--- config.mk ---
export PLATFORM = ihp-sg13g2
export DESIGN_NAME = bus_arbiter
export DESIGN_NICKNAME = d
export VERILOG_FILES = /design/src/rtl/bus_arbiter.sv
export SDC_FILE = /design/constraint.sdc
export NUM_CORES = 1
export LEC_CHECK = 0
export ABC_AREA = 1
export BUFFER_PORTS_ARGS = -buffer_cell sg13g2_buf_2
export CORE_ASPECT_RATIO = 0.9
export CORE_UTILIZATION = 50
export DETAILED_ROUTE_END_ITERATION = 8
export GPL_TIMING_DRIVEN = 0
export PLACE_DENSITY = 0.87
export SLEW_MARGIN = 20
export SYNTH_ARGS = -nofsm -noshare
export SYNTH_HDL_FRONTEND = slang
export SYNTH_SLANG_ARGS = --single-unit
--- constraint.sdc ---
create_clock -name axi_aclk -period 3.7 [get_ports axi_aclk]
set_input_delay 0.555 -clock axi_aclk [delete_from_list [all_inputs] [get_ports axi_aclk]]
set_output_delay 0.555 -clock axi_aclk [all_outputs]
set_load 0.05 [all_outputs]
--- src/rtl/bus_arbiter.sv ---
// Two-port round-robin arbiter onto a strobed internal register bus.
// The winner's request is latched at grant; each access holds a strobe for ACCESS_CYCLES cycles.
module bus_arbiter #(
  parameter int unsigned ACCESS_CYCLES = 2
) (
  input  logic        axi_aclk,
  input  logic        axi_areset,
  input  logic        h_req,
  input  logic        h_we,
  input  logic [15:0] h_addr,
  input  logic [31:0] h_wdata,
  output logic        h_ack,
  output logic [31:0] h_rdata,
  input  logic        l_req,
  input  logic        l_we,
  input  logic [15:0] l_addr,
  input  logic [31:0] l_wdata,
  output logic        l_ack,
  output logic [31:0] l_rdata,
  output logic [15:0] addressbus,
  output logic        readsignal,
  output logic        writesignal,
  output logic [31:0] databus_out,
  output logic        databus_oe,
  input  logic [31:0] databus_in,
  output logic        busy,
  output logic        grant_id
);

  typedef enum logic [1:0] {IDLE, ACCESS, ACK} state_t;

  localparam logic [3:0] CNT_LAST = 4'(ACCESS_CYCLES - 1);

  state_t      state, state_nxt;
  logic [3:0]  cnt;
  logic        last_grant;
  logic        grant_q;
  logic        lat_we;
  logic [15:0] lat_addr;
  logic [31:0] lat_wdata;
  logic [31:0] h_rdata_q, l_rdata_q;
  logic        winner;
  logic        grant_take;
  logic        cnt_done;
  logic        in_access;

  assign cnt_done   = (cnt == CNT_LAST);
  assign grant_take = (state == IDLE) && (h_req || l_req);

  always_comb begin
    winner    = l_req;
    state_nxt = state;
    // On a tie the port that did not win last time gets the bus.
    if (h_req && l_req)
      winner = ~last_grant;
    case (state)
      IDLE:    if (h_req || l_req) state_nxt = ACCESS;
      ACCESS:  if (cnt_done) state_nxt = ACK;
      ACK:     state_nxt = IDLE;
      default: state_nxt = IDLE;
    endcase
  end

  always_ff @(posedge axi_aclk or posedge axi_areset) begin
    if (axi_areset)
      state <= IDLE;
    else
      state <= state_nxt;
  end

  always_ff @(posedge axi_aclk or posedge axi_areset) begin
    if (axi_areset) begin
      cnt        <= '0;
      last_grant <= 1'b1;
      grant_q    <= 1'b0;
      lat_we     <= 1'b0;
      lat_addr   <= '0;
      lat_wdata  <= '0;
      h_rdata_q  <= '0;
      l_rdata_q  <= '0;
    end else begin
      if (grant_take) begin
        cnt        <= '0;
        grant_q    <= winner;
        last_grant <= winner;
        lat_we     <= winner ? l_we    : h_we;
        lat_addr   <= winner ? l_addr  : h_addr;
        lat_wdata  <= winner ? l_wdata : h_wdata;
      end else if (state == ACCESS && cnt != 4'hF) begin
        cnt <= cnt + 4'd1;
      end
      if (state == ACCESS && cnt_done && !lat_we) begin
        if (grant_q)
          l_rdata_q <= databus_in;
        else
          h_rdata_q <= databus_in;
      end
    end
  end

  assign in_access   = (state == ACCESS);
  assign readsignal  = in_access && !lat_we;
  assign writesignal = in_access && lat_we;
  assign databus_oe  = writesignal;
  assign databus_out = writesignal ? lat_wdata : '0;
  assign addressbus  = lat_addr;
  assign busy        = (state != IDLE);
  assign grant_id    = grant_q;
  assign h_ack       = (state == ACK) && !grant_q;
  assign l_ack       = (state == ACK) && grant_q;
  assign h_rdata     = h_rdata_q;
  assign l_rdata     = l_rdata_q;

endmodule
**After elaboration in Yosys (flattened, before gate mapping)**

Index checks and enable logic that the tools add are counted.

- Add/sub/neg operators: 1
- Eq/ne operators: 6
- Multiplexer cells: 10
- Bitwise operators: 2
- Reductions and logical operators: 18

Operator list:

| kind | number |
|---|---|
| $mux W32 | 2 |
| $mux W16 | 1 |
| $logic_and A1 B1 Y1 | 9 |
| $mux W4 | 2 |
| $reduce_and A2 Y1 | 3 |
| $add A4 B1 Y4 const B | 1 |
| $eq A4 B1 Y1 const B | 1 |
| $mux W2 | 2 |
| $ne A4 B4 Y1 const B | 1 |
| $pmux W2 S2 | 1 |
| $reduce_bool A2 Y1 | 2 |
| $eq A2 B1 Y1 const B | 1 |
| $eq A2 B2 Y1 const B | 1 |
| $logic_not A1 Y1 | 2 |
| $logic_not A2 Y1 | 1 |
| $mux W1 | 2 |
| $ne A2 B1 Y1 const B | 1 |
| $ne A2 B2 Y1 const B | 1 |
| $not A1 Y1 | 2 |
| $logic_or A1 B1 Y1 | 1 |

- Bits in registers: 121
- Input bits: 134
- Output and inout port bits: 119
- Word-level logic and storage cells: 46

**Depth between registers and ports, before layout**

Gate-level depths: netlist (run 1).

- Word-level depth: 4
- Mapped depth: 8
- Gate-level depth less buffers: 7

**Worst setup path after synthesis (run 1)**

OpenSTA, ideal clock, no wires.

- Kind: flip-flop to output port
- Start: register state[0]
- End: output writesignal
- Data arrival time: 1.045 ns
- Required time: 3.145 ns
- Slack: 2.100 ns
- Cell stages (with the launch flop): 7
- Path buffers: 2
- Cells stage by stage: dfrbpq_1 -> nand2_2 -> inv_1 -> nand2_1 -> buf_2 -> inv_1 -> buf_1

- Cells in the longest elaborated chain, start to end: 2

RTL lines:

| element | RTL line | text |
|---|---|---|
| start, declared | 34 | `state_t state, state_nxt;` |
| start signal, assigned | 68 | `state <= state_nxt;` |
| $eq A2 B1 Y1 | 101 | `assign in_access = (state == ACCESS);` |
| $logic_and A1 B1 Y1 | 103 | `assign writesignal = in_access && lat_we;` |
| end, declared | 22 | `output logic writesignal,` |

No other way between the ends.

**Final worst setup path (run 1)**

- Start: register state[0]
- End: output databus_out[6]

- Cells in the longest elaborated chain, start to end: 3

RTL lines:

| element | RTL line | text |
|---|---|---|
| $eq A2 B1 Y1 | 101 |  |
| $logic_and A1 B1 Y1 | 103 |  |
| $mux W32 | 105 | `assign databus_out = writesignal ? lat_wdata : '0;` |
| end, declared | 23 | `output logic [31:0] databus_out,` |

No other way between the ends.

==> flow_summary.toml, run 1 <==
[run_status]
status = "finished with violations"
violations = "fanout limit"

[clocking]
ctsHoldBuffers = 0
root_buffer = "buf_8"
cts.sinks = 121
cts-htree-levels = 5
cts_resized = 0
cts.path.max_buffers = 3
cts_setup_buffers = 0
numCtsBuffers = 49
path_clk_slew_ns = 0.02
cts_tree = "built"
insertion_delay_ns = 0.36

[synth]
ys_types = 24
synth_area_leaders = "dfrbpq_1 57%, nand2_1 16%, nand2_2 13%, nand3_1 4.7%, nor2b_1 2.9%"
yosysTopAreaCell = "dfrbpq_1"
ys_ff_latch = 121
syn_area_um2 = 10400
syn_nets = 763
yosysTopAreaCellShare_pct = 56.8
synth.yosys.warnings = 1
synthTopCellsByCount = "231 x nand2_1, 122 x nand2_2, 121 x dfrbpq_1, 54 x nand3_1, 33 x nor2b_1"
yosysMostFrequentCell = "nand2_1"
synthCells = 629
syn_area_per_cell_um2 = 16.6
ys.flop_type = "dfrbpq_1"
yosysSeqAreaShare_pct = 56.8

[floorplan]
coreArea_um2 = 20100
die-height_um = 172
start_util_pct = 52.0
well_tap_count = 0
ioPinCount = 253
die-area_um2 = 32200
fp-row-count = 35
die_w_um = 187

[timing]
rsz0062_at_grt = "false"
fin_crit_sh_pct = 56.5
setup_viol = 0
report.final.hold_viol_count = 0
drv_slew = 0
min_period_ns = 2.09
relSlewSlack_pct = 88.6
max_freq_mhz = 479
drv_fanout = 1
clock-skew-final_ns = 0.00799
layout_setup_ws_ns = 1.61
tns_ns = 0
tightest_slew_ns = 0.287

[detailed_routing]
drt-pass1-iter-count = 4
post-route-drc-count = 0
vias_per_cell = 5.27
first_iter_violations = 210
drt_wl_total_um = 26800
antenna_left = 0
drt-wirelength-per-cell_um = 27.1
num_vias = 5205

[setup_path]
reg2reg_depth = 8
worstPathArrival_ns = 1.53
path_delay_family = "buffers and inverters"
slowest_delay_ns = 0.22
cp_num_buf_inv = 4
cp_slowest_cell = "dfrbpq_1"
critical_path_class = "flip-flop to output pin"
ff2ff_setup_slack_ns = 2.33
end_kind = "output pin"
path_common_cell = "buf_2"
rr_endpoint = "h_rdata[20]"
worstReg2RegStart = "cnt[0]"
critical_path.cell_chain = "nand2_2 > inv_1 > nand2_1 > buf_2 > buf_1 > nor2b_1 > buf_2"
start_kind = "flip-flop"
critPathMaxFanout = 8
critPathRequiredTime_ns = 3.14

[placed_design]
port_buffers = 252
pre_cts_ws_ns = 1.98
dp_hpwl_um = 20800
place_congestion = 0.624
dpl_cell_area_um2 = 13100

[hold_path]
min_path_type = "flip-flop to flip-flop"
worstHoldEndpoint = "h_rdata[30]"
holdPathStages = 2
min_from = "h_rdata[30]"

[global_route]
gr-total-overflow = 0
antenna_found_initial = 0
grt_pass1_vias = 5585
grt_use_total_pct = 11.2
grt_max_degree = 17
grt_pass1_wl_um = 40500

[finish]
final_area_um2 = 14600
regArea_um2 = 5930
post_route_cells_drive_above_1_share_pct = 46.5
antenna_cells = 0
final_nets = 1117
multi_input_area_um2 = 4000
areaGrowthSynthToFinish_pct = 40.2
nFillCells = 905

[power]
irDropWorstVdd_uv = 37100
power.density_nw_per_um2 = 241
leakagePower_nw = 465

[job]
maxCapViolCount = 0
-- tightest hold or removal path, stage by stage, from the launching register on --
cell and delay, ns:
dfrbpq_1 0.17, nand2_1 0.04, nand2_1 0.05
-- report_power, final --
part           switching (mW)  internal [mW]  total [mW]
clock                   0.507           1.28        1.79
sequential                  0           1.66        1.66
combinational          0.0382         0.0385      0.0769
-- metrics by stage --
step	total power [mW]	utilization, %	std cells	hold slack (ns)
2_1_floorplan	1.70	-	629	0.276
3_3_place_gp	1.75	63.4	881	0.280
3_5_place_dp	1.75	65.3	932	0.286
4_1_cts	3.53	72.9	988	0.296
5_1_grt	3.61	72.9	988	0.305
6_report	3.53	72.9	988	0.297
-- final cells by class --
type	instances	share of cell area [%]
Buffer	36	2.96
Sequential cell	121	40.5
Multi-Input combinational cell	460	27.4
Clock buffer	49	10.3
Timing Repair Buffer	303	18.1
Clock inverter	7	0.260
Inverter	12	0.496
-- sequential cells by signal, summed over array words and instances, names as in the netlist --
register	flops
addressbus	16
cnt	4
grant_id	1
h_rdata	32
l_rdata	32
last_grant	1
lat_wdata	32
lat_we	1
state	2
-- kinds of logic after synthesis --
logic type	Yosys count	share of synthesized area [%]
AO/OA/AOI/OAI	5	0.521
XOR/XNOR	2	0.278
buffers and inverters	48	4.85
flip-flops	121	56.8
AND/OR/NAND/NOR	453	37.6
-- worst max-delay path by stage --
stage | endpoint | slack, ns | cells after the start | from
global route | writesignal | 1.46 | 8 | state[0]
CTS | databus_out[6] | 1.59 | 7 | state[0]
global placement | h_rdata[24] | 0.02 | 2 | axi_areset
finish | databus_out[6] | 1.61 | 7 | state[0]
floorplan | addressbus[0] | 0.86 | 1 | axi_areset
detailed placement | databus_out[6] | 1.98 | 7 | state[0]
-- cell usage in the layout (no fill, tap or decap), types with 2 or more instances in the layout --
master,synthesis,layout
nand2_2,122,122
buf_2,17,269
nand2_1,231,231
buf_8,6,39
nand3_1,54,54
buf_1,7,58
buf_4,6,6
nor2_2,5,5
a21o_1,2,2
nor2b_1,33,33
dfrbpq_1,121,121
buf_16,0,16
nor3_1,3,3
nand2b_1,2,2
inv_1,10,17
-- layer usage --
layer | vias to the layer above | wire length, um | global-route usage [%]
Metal1 | 2767 | - | -
Metal2 | 2352 | 13500 | 26.8
Metal3 | 84 | 12800 | 19.0
Metal4 | 2 | 429 | 0.100
Metal5 | - | 12 | 0
(Power assumes the default switching activity.)
==> inputs of run 2 (changes only) <==
--- a/config.mk
+++ b/config.mk
@@ -5,7 +5,7 @@
 export SDC_FILE = /design/constraint.sdc
 export NUM_CORES = 1
 export LEC_CHECK = 0
-export ABC_AREA = 1
+export ABC_AREA = 0
 export BUFFER_PORTS_ARGS = -buffer_cell sg13g2_buf_2
 export CORE_ASPECT_RATIO = 0.9
 export CORE_UTILIZATION = 50
==> constraint.sdc (replaced) <==
create_clock -name axi_aclk -period 2.16 [get_ports axi_aclk]
set_input_delay 0.324 -clock axi_aclk [delete_from_list [all_inputs] [get_ports axi_aclk]]
set_output_delay 0.324 -clock axi_aclk [all_outputs]
set_load 0.05 [all_outputs]
==> flow_summary.toml, run 2 <==
[clocking]
numCtsBuffers = 49
cts.path.max_buffers = 3
cts-htree-levels = 5
cts_tree = "built"
insertion_delay_ns = 0.36
cts.sinks = 121
path_clk_slew_ns = 0.03
ctsHoldBuffers = 0
root_buffer = "buf_8"
cts_resized = 0
cts_setup_buffers = 0

[detailed_routing]
drt-wirelength-per-cell_um = 35.0
drt_wl_total_um = 31400
num_vias = 5829
first_iter_violations = 477
antenna_left = 0
vias_per_cell = 6.50
post-route-drc-count = 0
drt-pass1-iter-count = 6

[synth]
ys.flop_type = "dfrbpq_1"
yosysTopAreaCellShare_pct = 56.9
yosysMostFrequentCell = "dfrbpq_1"
ys_types = 23
synth_area_leaders = "dfrbpq_1 57%, mux2_1 11%, nand4_1 10%, nand3_1 4.5%, o21ai_1 4.4%"
ys_ff_latch = 121
syn_nets = 651
yosysSeqAreaShare_pct = 56.9
synthTopCellsByCount = "121 x dfrbpq_1, 100 x nand4_1, 64 x mux2_1, 52 x nand3_1, 51 x o21ai_1"
synth.yosys.warnings = 1
syn_area_um2 = 10400
syn_area_per_cell_um2 = 20.1
yosysTopAreaCell = "dfrbpq_1"
synthCells = 517

[setup_path]
critPathRequiredTime_ns = 1.84
critical_path_class = "flip-flop to output pin"
end_kind = "output pin"
worstPathArrival_ns = 1.57
start_kind = "flip-flop"
critPathMaxFanout = 8

[finish]
post_route_cells_drive_above_1_share_pct = 37.1
final_nets = 1026
antenna_cells = 0
final_area_um2 = 14800
layout_common_cells = "270 x buf_2, 121 x dfrbpq_1, 105 x buf_1"
layout_commonest_cell = "buf_2"
areaGrowthSynthToFinish_pct = 41.8

[run_status]
violations = "fanout limit"
status = "finished with violations"

[power]
power.density_nw_per_um2 = 860
leakagePower_nw = 473
power_mw = 12.7
irDropWorstVdd_uv = 9910

[floorplan]
well_tap_count = 0
fp-row-count = 35
ioPinCount = 253
coreArea_um2 = 20100
start_util_pct = 51.9
die-area_um2 = 32200
die-height_um = 172
die_w_um = 187

[placed_design]
dp_hpwl_um = 24000
dpl_cell_area_um2 = 13200
port_buffers = 250
place_congestion = 0.621

[timing]
setup_viol = 0
tns_ns = 0
fin_hold_ws_ns = 0.160
min_period_ns = 1.90
rsz0062_at_grt = "false"
report.final.hold_viol_count = 0
clock-skew-final_ns = 0.0131
tightest_slew_ns = 0.277
drv_slew = 0
relSlewSlack_pct = 88.9
drv_fanout = 1
max_freq_mhz = 527
fin_crit_sh_pct = 87.9

[global_route]
grt_max_degree = 17
grt_pass1_vias = 6048
gr-total-overflow = 0
antenna_found_initial = 0
grt_pass1_wl_um = 46000
grt_use_total_pct = 12.7

[job]
maxCapViolCount = 0

[hold_path]
min_path_type = "input port to flip-flop"
run 2: cell count changes after synthesis, sizes merged, moves of 2 or more:
cell / change
a21oi: +2
nor3: +2
buf: +25
nand4: +99
mux2: +64
and2: +33
nand3: -2
inv: -6
nor2b: -28
nand2: -350
and4: +3
o21ai: +50
run 2: cell type report:
cell class | instances | area, um2
multi-input combinational | 329 | 3760
buffer | 61 | 689
inverter | 6 | 34.5
clock inverter | 7 | 38.1
clock buffer | 49 | 1500
fill | 829 | 5300
sequential | 121 | 5930
timing repair buffer | 324 | 2810
run 2: per-layer routing:
layer   part of all wire (%)  track usage [%]  vias to the layer above  routed length, um
Metal1                     -                -                     2774                  -
Metal2                    51             32.4                     2750              16100
Metal3                    43             19.4                      299              13600
Metal4                   5.4            0.545                        6               1690
Metal5                 0.032                0                        -                 10
run 2: worst paths after layout:
| kind | endpoint | cells after the start | slack [ns] | from |
|---|---|---|---|---|
| setup reg to reg | lat_wdata[11] | 7 | 0.80 | state[0] |
| setup / recovery | databus_out[22] | 7 | 0.26 | state[0] |
| min in group asynchronous | l_rdata[28] | 4 | 0.45 | axi_areset |
| hold reg to reg | l_rdata[16] | 1 | 0.32 | l_rdata[16] |
| max in group asynchronous | lat_wdata[12] | 7 | 1.00 | axi_areset |
| hold / removal | lat_wdata[4] | 3 | 0.16 | l_wdata[4] |
run 2: through the flow:
step / cells / setup WS, ns / utilization, %
detailed placement: 841 / 0.629 / 65.9
global placement: 767 / 0.165 / 63.2
CTS: 897 / 0.242 / 73.6
global route: 897 / 0.169 / 73.6
floorplan: 517 / 0.567 / -
finish: 897 / 0.262 / 73.6
run 2: critical path: stages (launching register included):
cell and delay, ns:
dfrbpq_1 0.21, nor2b_2 0.16, and2_1 0.11, buf_1 0.14, buf_2 0.13, buf_1 0.18
and2_1 0.14, buf_2 0.16
run 2: where the power goes:
| part | switching, mW | internal (mW) |
|---|---|---|
| combinational | 3.04 | 1.59 |
| clock | 0.913 | 2.20 |
| sequential | 0.414 | 4.54 |
run 2: logic make-up after synthesis:
kind of cell	count (synthesis)	share of synthesized area, %
flip-flops	121	56.9
multiplexers	64	11.1
AO/OA/AOI/OAI	55	4.83
AND/OR/NAND/NOR	210	20.2
buffers and inverters	67	6.93
==> inputs of run 3 (changes only) <==
--- a/config.mk
+++ b/config.mk
@@ -8,10 +8,10 @@
 export ABC_AREA = 0
 export BUFFER_PORTS_ARGS = -buffer_cell sg13g2_buf_2
 export CORE_ASPECT_RATIO = 0.9
-export CORE_UTILIZATION = 50
+export CORE_UTILIZATION = 25
 export DETAILED_ROUTE_END_ITERATION = 8
 export GPL_TIMING_DRIVEN = 0
-export PLACE_DENSITY = 0.87
+export PLACE_DENSITY = 0.51
 export SLEW_MARGIN = 20
 export SYNTH_ARGS = -nofsm -noshare
 export SYNTH_HDL_FRONTEND = slang
==> flow_summary.toml, run 3 (synthesis gave the netlist of run 2 again) <==
[power]
p_seq_share_pct = 39.0
p_int_mw = 8.33
irDropWorstVdd_uv = 8820
power_frac_clock_pct = 24.7
switching_share_pct = 33.8
power.switching_mw = 4.25
power.density_nw_per_um2 = 853
leakagePower_nw = 1720
p_comb_share_pct = 36.3
power_mw = 12.6

[detailed_routing]
vias_per_cell = 6.17
drt-wirelength-per-cell_um = 36.4
num_vias = 5524
drt-pass1-iter-count = 4
wl_metal3_um = 16300
post-route-drc-count = 0
antenna_left = 0
metal2_length_um = 15800
drt_wl_total_um = 32600
routed-wl-metal4_um = 455
first_iter_violations = 227

[finish]
antenna_cells = 0
layout_commonest_cell = "buf_2"
final_nets = 1025
post_route_cells_drive_above_1_share_pct = 37.2
areaGrowthSynthToFinish_pct = 41.7
layout_common_cells = "270 x buf_2, 121 x dfrbpq_1, 104 x buf_1"
nFillCells = 2574

[timing]
rsz0062_at_grt = "false"
relSlewSlack_pct = 89.3
clock-skew-final_ns = 0.00984
drv_slew = 0
fin_crit_sh_pct = 88.5
report.final.hold_viol_count = 0
drv_fanout = 1
tightest_slew_ns = 0.269
max_freq_mhz = 523
min_period_ns = 1.91
setup_viol = 0
layout_setup_ws_ns = 0.247

[floorplan]
die-height_um = 229
die_w_um = 250
coreArea_um2 = 40600
fp-row-count = 50
die-area_um2 = 57200
start_util_pct = 25.7
ioPinCount = 253
well_tap_count = 0

[clocking]
cts.sinks = 121
cts_resized = 0
cts.path.max_buffers = 3
ctsHoldBuffers = 0
cts_setup_buffers = 0
path_clk_slew_ns = 0.03
insertion_delay_ns = 0.37
numCtsBuffers = 49
root_buffer = "buf_8"
cts_tree = "built"
cts-htree-levels = 5

[setup_path]
critical_path_class = "flip-flop to output pin"
worstPathArrival_ns = 1.59
critPathRequiredTime_ns = 1.84
end_kind = "output pin"
critPathMaxFanout = 8
ff2ff_setup_slack_ns = 0.76
start_kind = "flip-flop"

[job]
maxCapViolCount = 0

[global_route]
grt_max_degree = 17
gr-total-overflow = 0
grt_pass1_wl_um = 47000
antenna_found_initial = 0
grt_pass1_vias = 6015
grt_use_total_pct = 7.48

[placed_design]
port_buffers = 250
dp_hpwl_um = 26100
place_congestion = 0.611
pre_cts_ws_ns = 0.573

[run_status]
violations = "fanout limit"
status = "finished with violations"

[hold_path]
min_path_type = "input port to flip-flop"
==> run 3: changes by cell type in the layout (fill, tap and decap cells not counted), sizes merged <==
cell / delta
buf: -1
==> run 3: power groups by stage <==
stage	Combinational, mW	Clock [mW]	Sequential (mW)
4_1_cts	4.59	3.13	4.92
5_1_grt	4.86	3.25	5.00
6_report	4.57	3.10	4.91
3_3_place_gp	4.42	0	4.93
2_1_floorplan	1.92	0	6.03
3_5_place_dp	4.58	0	4.92
==> run 3: per-stage QoR <==
| step | area [um2] | std cells | hold slack, ns | util (%) | setup TNS, ns |
|---|---|---|---|---|---|
| 5_1_grt | 14800 | 896 | 0.114 | 36.4 | 0 |
| 6_report | 14800 | 896 | 0.153 | 36.4 | 0 |
| 4_1_cts | 14800 | 896 | 0.122 | 36.4 | 0 |
| 2_1_floorplan | 10400 | 517 | 0.285 | - | 0 |
| 3_3_place_gp | 12700 | 767 | 0.299 | 31.3 | -3.15 |
| 3_5_place_dp | 13200 | 840 | 0.308 | 32.6 | 0 |
==> run 3: area by class of cell <==
class / instances / area (um2) / share of cell area, %
clock inverters: 7 / 38.1 / 0.258
flip-flops and latches: 121 / 5930 / 40.2
clock buffers: 49 / 1500 / 10.2
repair buffers: 323 / 2800 / 19.0
inverters: 6 / 34.5 / 0.234
multi-input cells: 329 / 3760 / 25.5
plain buffers: 61 / 689 / 4.67
==> run 3: worst max-delay path, cell delays in order, from the launching register on <==
cell and delay, ns:
dfrbpq_1 0.20, nor2b_2 0.15, and2_1 0.11, buf_1 0.17
buf_2 0.13, buf_1 0.17, and2_1 0.15, buf_2 0.15
==> run 3: final timing paths <==
kind / from / end / cells past startpoint
min in group asynchronous: axi_areset / state[1] / 4
max in group asynchronous: axi_areset / addressbus[1] / 6
worst min register to register: h_rdata[19] / h_rdata[19] / 1
worst max register to register: state[0] / lat_wdata[3] / 7
worst max-delay path: state[0] / databus_out[14] / 7
worst min-delay path: l_wdata[6] / lat_wdata[6] / 3
==> run 3: routing by layer <==
metal	global-route usage, %	share of wire (%)	up-vias
Metal1	-	-	2776
Metal2	17.1	49	2640
Metal3	13.1	50	106
Metal4	0	1.4	2
Metal5	0	0.18	-
